--- config.mk ---
export PLATFORM = asap7
export DESIGN_NAME = hazard_stall_controller
export DESIGN_NICKNAME = d
export VERILOG_FILES = /design/src/rtl/hazard_stall_controller.sv
export SDC_FILE = /design/constraint.sdc
export NUM_CORES = 1
export LEC_CHECK = 0
export ABC_AREA = 1
export BUFFER_PORTS_ARGS = -buffer_cell BUFx2_ASAP7_75t_R
export CORE_MARGIN = 1
export CORE_UTILIZATION = 52
export CORNER = BC
export DETAILED_ROUTE_END_ITERATION = 10
export PLACE_DENSITY = 0.86
export SYNTH_ARGS = -nofsm -noshare
export SYNTH_HDL_FRONTEND = slang
export SYNTH_SLANG_ARGS = --single-unit
--- constraint.sdc ---
# times in ps, capacitances in fF
create_clock -name Clk -period 620 [get_ports Clk]
set_input_delay 31 -clock Clk [delete_from_list [all_inputs] [get_ports Clk]]
set_output_delay 31 -clock Clk [all_outputs]
set_load 3 [all_outputs]
--- src/rtl/hazard_stall_controller.sv ---
// hazard_stall_controller: load-use/branch hazard stalls, redirect flushes and multi-cycle multiply hold for a 5-stage MIPS pipeline.
module hazard_stall_controller #(
  parameter int MULT_LATENCY = 4,
  parameter int CNT_W = 16
) (
  input  logic             Clk,
  input  logic             Reset,
  input  logic [4:0]       IFID_Rs,
  input  logic [4:0]       IFID_Rt,
  input  logic             IFID_UsesRt,
  input  logic             ID_Branch,
  input  logic             ID_Jr,
  input  logic             ID_MultStart,
  input  logic             BranchTaken,
  input  logic             Jump,
  input  logic [1:0]       IDEX_MemRead,
  input  logic             IDEX_RegWrite,
  input  logic [4:0]       IDEX_WriteReg,
  input  logic [1:0]       EXMEM_MemRead,
  input  logic [4:0]       EXMEM_WriteReg,
  output logic             PCWrite,
  output logic             IFIDWrite,
  output logic             IFIDFlush,
  output logic             controlMuxSignal,
  output logic             EXHold,
  output logic             EXMEMBubble,
  output logic             MultBusy,
  output logic [CNT_W-1:0] StallCycles
);
  localparam logic [0:0] RUN = 1'b0;
  localparam logic [0:0] MULT_BUSY = 1'b1;
  logic [0:0]       r_state;
  logic [3:0]       r_cnt;
  logic [CNT_W-1:0] r_stall_cycles;
  logic             w_busy;
  logic             w_idex_match;
  logic             w_exmem_match;
  logic             w_load_use;
  logic             w_br_haz;
  logic             w_stall;
  logic             w_run_ok;
  function automatic logic f_match(input logic [4:0] r, input logic [4:0] rs, input logic [4:0] rt, input logic uses_rt);
    return (r != 5'd0) && ((r == rs) || (uses_rt && (r == rt)));
  endfunction
  always_comb begin
    w_busy           = (r_state == MULT_BUSY);
    w_idex_match     = f_match(IDEX_WriteReg, IFID_Rs, IFID_Rt, IFID_UsesRt);
    w_exmem_match    = f_match(EXMEM_WriteReg, IFID_Rs, IFID_Rt, IFID_UsesRt);
    w_load_use       = (IDEX_MemRead != 2'd0) && w_idex_match;
    w_br_haz         = (ID_Branch || ID_Jr) && ((IDEX_RegWrite && w_idex_match) || ((EXMEM_MemRead != 2'd0) && w_exmem_match));
    w_stall          = w_load_use || w_br_haz;
    w_run_ok         = !w_busy && !w_stall;
    // Reset forces idle values regardless of the state still held in the registers
    PCWrite          = Reset || w_run_ok;
    IFIDWrite        = Reset || w_run_ok;
    controlMuxSignal = Reset || w_busy || !w_stall;
    IFIDFlush        = !Reset && w_run_ok && (BranchTaken || Jump);
    EXHold           = !Reset && w_busy;
    EXMEMBubble      = !Reset && w_busy;
    MultBusy         = w_busy;
    StallCycles      = r_stall_cycles;
  end
  always_ff @(posedge Clk) begin
    if (Reset) begin
      r_state        <= RUN;
      r_cnt          <= 4'd0;
      r_stall_cycles <= '0;
    end else begin
      if (w_busy) begin
        r_state <= (r_cnt == 4'd1) ? RUN : MULT_BUSY;
        r_cnt   <= r_cnt - 4'd1;
      end else if (!w_stall && ID_MultStart) begin
        r_state <= MULT_BUSY;
        r_cnt   <= 4'(MULT_LATENCY - 1);
      end
      if (!PCWrite && (r_stall_cycles != '1)) r_stall_cycles <= r_stall_cycles + 1'b1;
    end
  end
endmodule

==> results of run 1 <==
[through the flow]
stage / utilization / hold slack (ps) / instances
4_1_cts: 0.639 / 22.4 / 349
6_report: 0.639 / 22.1 / 349
2_1_floorplan: - / 41.2 / 244
3_3_place_gp: 0.634 / 42.9 / 345
3_5_place_dp: 0.634 / 43.2 / 345
5_1_grt: 0.639 / 22.4 / 349
[sequential cells by signal, indices dropped and copies added, names as in the netlist]
name         cells
r_cnt            4
StallCycles     16
MultBusy         1
[routing by layer]
layer,GRT usage,share of wire,wire (microns),vias to the layer above
M7,0,0,0,-
M6,0,0,0,0
M5,0.0259,0.045,23,0
M4,0.0322,0.10,52,23
M3,0.150,0.49,253,94
M2,0.143,0.36,185,1085
M1,-,-,-,868
[cells by family after synthesis]
| family | after synthesis |
|---|---|
| compound gates | 49 |
| xor+xnor | 29 |
| buf+inv | 47 |
| flops | 21 |
| simple gates | 98 |
[worst max-delay path: stages (launching register included)]
cell and delay, ps:
DFFHQNx1 54, NOR2x2 20, NAND3x2 21, NOR3x2 17
NAND2x2 18, NOR3x2 19, NAND2x2 43, INVx4 23
OA21x2 24, NOR2x1 8
[report_power, final]
part           internal [mW]  switching (mW)
Sequential            0.0531         0.00287
Combinational         0.0221          0.0251
Clock                0.00866          0.0162
Total                 0.0839          0.0442
[layout make-up]
class,instances,share of cell area
Multi-Input combinational cell,176,0.606
Sequential cell,21,0.175
Timing Repair Buffer,55,0.115
Inverter,39,0.0509
Tap cell,54,0.0450
Clock buffer,4,0.00834
[worst max-delay path by stage]
stage                         startpoint             end  slack [ps]  depth (start not counted)
final                     StallCycles[0]  StallCycles[1]         361                          9
after global routing      StallCycles[0]  StallCycles[0]         351                          9
after floorplan           StallCycles[0]  StallCycles[0]         400                          9
after detailed placement  StallCycles[0]  StallCycles[1]         360                          9
after global placement    StallCycles[0]  StallCycles[0]         366                          9
after CTS                 StallCycles[0]  StallCycles[1]         362                          9
[cell usage in the layout (no fill, tap or decap), types with 2 or more instances in the layout]
cell type | netlist | layout
INVx2 | 2 | 2
XOR2x2 | 15 | 15
AND2x2 | 3 | 3
OAI21x1 | 13 | 13
AND3x1 | 5 | 5
OR2x2 | 2 | 2
NOR2x1 | 34 | 34
XNOR2x2 | 14 | 14
OA21x2 | 11 | 11
AOI21x1 | 15 | 15
AO31x2 | 3 | 3
BUFx2 | 5 | 59
NOR3x1 | 4 | 4
NAND2x2 | 2 | 2
DFFHQNx1 | 21 | 21
NAND2x1 | 26 | 26
OR3x1 | 2 | 2
INVx1 | 36 | 36
NOR3x2 | 2 | 2
NAND3x1 | 15 | 15
AO21x1 | 6 | 6
==> flow_summary.yaml, run 1 <==
outcome:
  status: "complete, no violations"
setup_path:
  cp.required_ps: 650
  cp_data_arrival_time_ps: 289
  setup.worst_path.class: "reg2reg"
  end_kind: "register"
  rrSetupSlack_ps: 361
  r2r_cells: 9
  crit_fanout: 16
  start_kind: "register"
  reg2reg_from: "StallCycles[0]"
  r2r-end: "StallCycles[1]"
placed_design:
  gp_congestion: 0.542
  place_hpwl_microns: 438
  port_buffers: 55
  dpl_cell_area_sq_um: 34.7
  pre_cts_slack_ps: 360
drt:
  via_per_inst: 5.93
  dr.pass1.iters: 2
  num_vias: 2070
  wl_microns: 515
  routedWlPerCell_microns: 1.48
  antenna_left: 0
  drt_first_iter_violations: 11
  drc: 0
grt:
  overflow: 0
  grt_pass1_vias: 2083
  grt_pass1_wl_microns: 860
  grt_max_degree: 19
  gr-usage-all-layers: 0.0726
worst_hold_path:
  hold_path.startpoint: "Reset"
  holdPathEnd: "StallCycles[13]"
  hold_path_class: "in2reg"
  whs_path_depth: 2
synthesis:
  synth-xor-area-share: 0.156
  synth.top_cell.area_share: 0.206
  synth-compound-area-share: 0.193
  synth_ff_type: "DFFHQNx1"
  yosys_register_bits: 21
  synth_area_leaders: "DFFHQNx1, NOR2x1, NAND3x1, XOR2x2, NAND2x1"
  synth_area_leader_cell: "DFFHQNx1"
  synthAdderAreaFrac: 0
  syn_nets: 277
  yosysWarnings: 1
  ys_seq_area_frac: 0.206
  synth_area_per_cell_sq_um: 0.122
  synth_most_common_cell: "INVx1"
  synth_common_cells: "INVx1, NOR2x1, NAND2x1, DFFHQNx1"
  synth_cells: 244
  synth.cell_area_sq_um: 29.8
  ys_async_sr_fraction: 0
  synthSimpleGateAreaFrac: 0.362
  synth_comb_area_leader: "simple AND/OR/NAND/NOR gates"
  yosysUniqueCellTypes: 28
clock_network:
  cts_buffers: 3
  cts_setup_buffers: 0
  cts.sinks: 21
  h-tree-depth: 1
  clockBufferDepth: 2
  cts_tree: "built"
  path_clk_slew_ps: 28
  ctsResizeCount: 0
  holdBufCountCts: 0
  clk_latency_ps: 35
  root_buffer: "BUFx2"
timing:
  fmaxAchievable_mhz: 3860
  tightest_slew_ps: 122
  slew_viol_final: 0
  fin_crit_ps: 259
  maxSlewHeadroom: 0.620
  setup_ws_ps: 361
  grt_setup_unrepaired: "false"
  finalHoldViolCount: 0
  tns_ps: 0
  skew_ps: 3.12
  period_share: 0.418
  setup_viol: 0
pwr:
  irDropWorstVdd_v: 0.00103
  powerDensity_mw_per_mm2: 3670
  power_mw: 0.128
  p_leak_nw: 21.5
cells_and_area:
  nets: 329
  syn_to_final_growth_pct: 17.4
  multi_input_area_sq_um: 21.2
  design_area_sq_um: 35.0
  seqCellArea_sq_um: 6.12
  antenna_cells: 0
  drive_gt1_frac: 0.393
  n_fill_cell: 297
floorplanning:
  core_area_sq_um: 54.7
  ios: 56
  initial_core_util: 0.544
  die_area_sq_um: 91.5
  dieWidth_microns: 9.57
  die_h_microns: 9.57
  row_count: 27
flow_run:
  drv_cap: 0
Power figures use the tool's default switching activity.
==> run 2, diff against run 1 <==
Settings changed: ABC_AREA 1 to 0, PLACE_DENSITY 0.86 to 0.88.
Clock period 620 ps to 270 ps, I/O delays scaled along.
==> flow_summary.yaml, run 2 <==
placed_design:
  dpl_cell_area_sq_um: 27.7
  port_buffers: 55
  place_hpwl_microns: 364
  gp_congestion: 0.505
  placed_cells: 285
  pre_cts_slack_ps: 30.8
cells_and_area:
  nets: 276
  mostFrequentLayoutCells: "BUFx2, INVx1, DFFHQNx1"
  design_area_sq_um: 28.3
  antenna_cells: 0
  largest_reg_flops: 16
  instances_no_fill: 290
  final_common_cell: "BUFx2"
  n_fill_cell: 214
  drive_gt1_frac: 0.483
  syn_to_final_growth_pct: 26.2
grt:
  grt_pass1_vias: 1766
  overflow: 0
  grt_pass1_wl_microns: 744
  grt_max_degree: 13
  gr-usage-all-layers: 0.0753
pwr:
  irDropWorstVdd_v: 0.00287
  p_leak_nw: 18.7
  power_mw: 0.295
  powerDensity_mw_per_mm2: 10400
setup_path:
  crit_fanout: 5
  slowest_delay_ps: 52
  cp_data_arrival_time_ps: 273
  start_kind: "register"
  cp_common_cell: "OR5x2"
  end_kind: "register"
  cp_slowest_cell: "DFFHQNx1"
  setup.worst_path.class: "reg2reg"
  worstPathCellList: "OR5x2, OR5x2, OAI21x1, BUFx3, NOR2x1, AO21x1, OA211x2"
  cp.required_ps: 305
synthesis:
  synth.cell_area_sq_um: 22.4
  synth_ff_type: "DFFHQNx1"
  synth_common_cells: "INVx1, DFFHQNx1, XNOR2x2, AO21x1, NOR2x1"
  synth_area_per_cell_sq_um: 0.122
  synth_area_leaders: "DFFHQNx1, XNOR2x2, AO21x1, NOR2x1, INVx1"
  synth.top_cell.area_share: 0.273
  synth_most_common_cell: "INVx1"
  yosysWarnings: 1
  yosys_register_bits: 21
  synth_area_leader_cell: "DFFHQNx1"
  yosysUniqueCellTypes: 32
  synth_cells: 184
  ys_seq_area_frac: 0.273
  ys_async_sr_fraction: 0
  syn_nets: 217
floorplanning:
  core_area_sq_um: 42.3
  die_area_sq_um: 73.3
  initial_core_util: 0.529
  ios: 56
  die_h_microns: 8.56
  dieWidth_microns: 8.56
  row_count: 24
clock_network:
  h-tree-depth: 1
  cts.sinks: 21
  holdBufCountCts: 1
  cts_setup_buffers: 0
  clockBufferDepth: 2
  cts_buffers: 3
  cts_tree: "built"
  root_buffer: "BUFx2"
  clk_latency_ps: 35
  path_clk_slew_ps: 28
  ctsResizeCount: 0
drt:
  wl_m4_microns: 59
  wl_m3_microns: 198
  via_per_inst: 6.14
  drt_first_iter_violations: 32
  num_vias: 1781
  wl_m2_microns: 167
  routedWlPerCell_microns: 1.50
  dr.pass1.iters: 3
  antenna_left: 0
  wl_microns: 435
  drc: 0
timing:
  finalHoldViolCount: 0
  fmaxAchievable_mhz: 4220
  skew_ps: 3.07
  grt_setup_unrepaired: "false"
  period_share: 0.878
  fin_crit_ps: 237
  setup_ws_ps: 32.9
  slew_viol_final: 0
  maxSlewHeadroom: 0.816
  tightest_slew_ps: 58.8
  setup_viol: 0
  tns_ps: 0
worst_hold_path:
  hold_path_class: "in2reg"
outcome:
  status: "complete, no violations"
flow_run:
  drv_cap: 0
==> run 2: metrics by stage <==
stage,util,hold WS (ps)
final,0.668,6.94
after global routing,0.668,7.22
after CTS,0.668,7.10
after detailed placement,0.655,36.6
after global placement,0.655,36.0
after floorplan,-,31.5
==> run 2: worst paths after layout <==
path,start,to,slack (ps),depth (start not counted)
hold / removal,Reset,r_cnt[2],7,3
setup reg to reg,StallCycles[3],StallCycles[11],33,7
hold reg to reg,r_cnt[3],r_cnt[3],49,3
setup / recovery,StallCycles[3],StallCycles[11],33,7
==> run 2: critical path, delay by kind of cell (launching register included) <==
family                 cells  cell delay, ps
AO/OA/AOI/OAI              3              62
AND/OR/NAND/NOR            3              99
flip-flops                 1              52
buffers and inverters      1              23
==> run 2: kinds of logic after synthesis <==
logic type | count (synthesis) | synth area share
compound gates | 47 | 0.237
xor+xnor | 19 | 0.136
buf+inv | 31 | 0.0710
flops | 21 | 0.273
simple gates | 66 | 0.283
==> run 2: power by group <==
part	total [mW]	leakage, nW	internal, mW	switching, mW
Combinational	0.0886	14.9	0.0464	0.0422
Sequential	0.128	3.43	0.123	0.00583
Clock	0.0783	0.359	0.0402	0.0380
Total	0.295	18.7	0.209	0.0860
==> run 2: final cells by class <==
type	count	area [sq um]	area share
Multi-Input combinational cell	132	14.7	0.519
Sequential cell	21	6.12	0.217
Tap cell	48	1.40	0.0495
Timing Repair Buffer	62	4.61	0.163
Clock buffer	4	0.452	0.0160
Inverter	23	1.01	0.0356
==> run 2: routing by layer <==
metal / up-vias / global-route usage / share of wire
M3: 107 / 0.145 / 0.46
M7: - / 0 / 0
M2: 899 / 0.158 / 0.38
M4: 18 / 0.0488 / 0.14
M5: 0 / 0.0155 / 0.023
M1: 757 / - / -
M6: 0 / 0 / 0
==> run 3, diff against run 2 <==
==> constraint.sdc (replaced) <==
# times in ps, capacitances in fF
create_clock -name Clk -period 270 [get_ports Clk]
set_input_delay 27 -clock Clk [delete_from_list [all_inputs] [get_ports Clk]]
set_output_delay 27 -clock Clk [all_outputs]
set_load 3 [all_outputs]
==> flow_summary.yaml, run 3 (same netlist as run 2, synthesis figures left out) <==
floorplanning:
  die_area_sq_um: 73.3
  row_count: 24
  core_area_sq_um: 42.3
  dieWidth_microns: 8.56
  ios: 56
  initial_core_util: 0.529
  die_h_microns: 8.56
clock_network:
  path_clk_slew_ps: 28
  h-tree-depth: 1
  cts_buffers: 3
  cts_setup_buffers: 0
  clk_latency_ps: 35
  root_buffer: "BUFx2"
  holdBufCountCts: 0
  clockBufferDepth: 2
  ctsResizeCount: 0
  cts_tree: "built"
  cts.sinks: 21
timing:
  skew_ps: 2.97
  period_share: 0.937
  setup_viol: 0
  tns_ps: 0
  tightest_slew_ps: 62.2
  finalHoldViolCount: 0
  grt_setup_unrepaired: "false"
  maxSlewHeadroom: 0.806
  fin_crit_ps: 253
  fmaxAchievable_mhz: 3950
  slew_viol_final: 0
drt:
  drc: 0
  dr.pass1.iters: 4
  drt_first_iter_violations: 22
  antenna_left: 0
  wl_microns: 452
  wl_m2_microns: 172
  num_vias: 1840
  via_per_inst: 6.37
  wl_m3_microns: 211
  routedWlPerCell_microns: 1.56
  wl_m4_microns: 59
placed_design:
  port_buffers: 55
  gp_congestion: 0.508
  place_hpwl_microns: 377
setup_path:
  setup.worst_path.class: "reg2reg"
  cp_slowest_cell: "DFFHQNx1"
  crit_buf_inv: 0
  cp_common_cell: "OR5x2"
  worstPathCellList: "OR5x2, OR5x2, OAI21x1, NOR3x1, AO21x1, OA211x2"
  start_kind: "register"
  cp_data_arrival_time_ps: 289
  end_kind: "register"
  slowest_delay_ps: 51
  cp.required_ps: 306
  crit_fanout: 8
  critPathTopFamily: "simple AND/OR/NAND/NOR gates"
pwr:
  power_frac_seq: 0.434
  irDropWorstVdd_v: 0.00260
  p_sw_mw: 0.0862
  p_comb_frac: 0.301
  p_leak_nw: 18.7
  powerDensity_mw_per_mm2: 10500
  power_mw: 0.296
  p_int_mw: 0.210
  clkPwrFrac: 0.265
  swShare: 0.292
cells_and_area:
  largest_reg_flops: 16
  nets: 275
  n_fill_cell: 220
  drive_gt1_frac: 0.481
  syn_to_final_growth_pct: 25.9
  mostFrequentLayoutCells: "BUFx2, INVx1, DFFHQNx1"
  antenna_cells: 0
  final_common_cell: "BUFx2"
grt:
  overflow: 0
  grt_pass1_vias: 1795
  grt_pass1_wl_microns: 755
  grt_max_degree: 13
  gr-usage-all-layers: 0.0764
worst_hold_path:
  hold_path_class: "in2reg"
outcome:
  status: "complete, no violations"
flow_run:
  drv_cap: 0
## run 3: worst reg2reg max path: cells and delay by family (launching register included)
family          cells  stage delay [ps]
simple gates        3              126
compound gates      3               77
flops               1               51
## run 3: stage by stage
step                setup WS (ps)  hold slack (ps)   util  instances  area, sq um
floorplan                    21.9             45.0      -        184         22.4
global placement             18.5             46.7  0.655        285         27.7
detailed placement           14.9             47.5  0.655        285         27.7
CTS                          17.9             8.99  0.666        289         28.2
global route                 12.1             9.84  0.666        289         28.2
finish                       17.1             9.27  0.666        289         28.2
## run 3: cell type report
type / instances / area [sq um] / area share
Sequential cell: 21 / 6.12 / 0.217
Multi-Input combinational cell: 132 / 14.7 / 0.521
Tap cell: 48 / 1.40 / 0.0496
Clock buffer: 4 / 0.452 / 0.0160
Inverter: 23 / 1.01 / 0.0357
Timing Repair Buffer: 61 / 4.53 / 0.161
## run 3: power by group through the flow
stage	clock network (mW)	registers (mW)	logic (mW)
final	0.0784	0.128	0.0891
after CTS	0.0785	0.128	0.0892
after floorplan	0	0.131	0.0666
after detailed placement	0	0.133	0.0892
after global routing	0.0815	0.129	0.0926
after global placement	0	0.133	0.0882
## run 3: path summary, 6_finish.rpt
kind	startpoint	to	slack, ps	depth (start not counted)
max	StallCycles[1]	StallCycles[10]	17	6
min	Reset	r_cnt[3]	9	2
max reg2reg	StallCycles[1]	StallCycles[10]	17	6
min reg2reg	r_cnt[3]	r_cnt[3]	49	3
## run 3: metal layers
| metal | GRT usage | vias up | part of all wire |
|---|---|---|---|
| M1 | - | 755 | - |
| M2 | 0.157 | 953 | 0.38 |
| M3 | 0.152 | 114 | 0.47 |
| M4 | 0.0455 | 18 | 0.13 |
| M5 | 0.0161 | 0 | 0.020 |
| M6 | 0 | 0 | 0 |
| M7 | 0 | - | 0 |
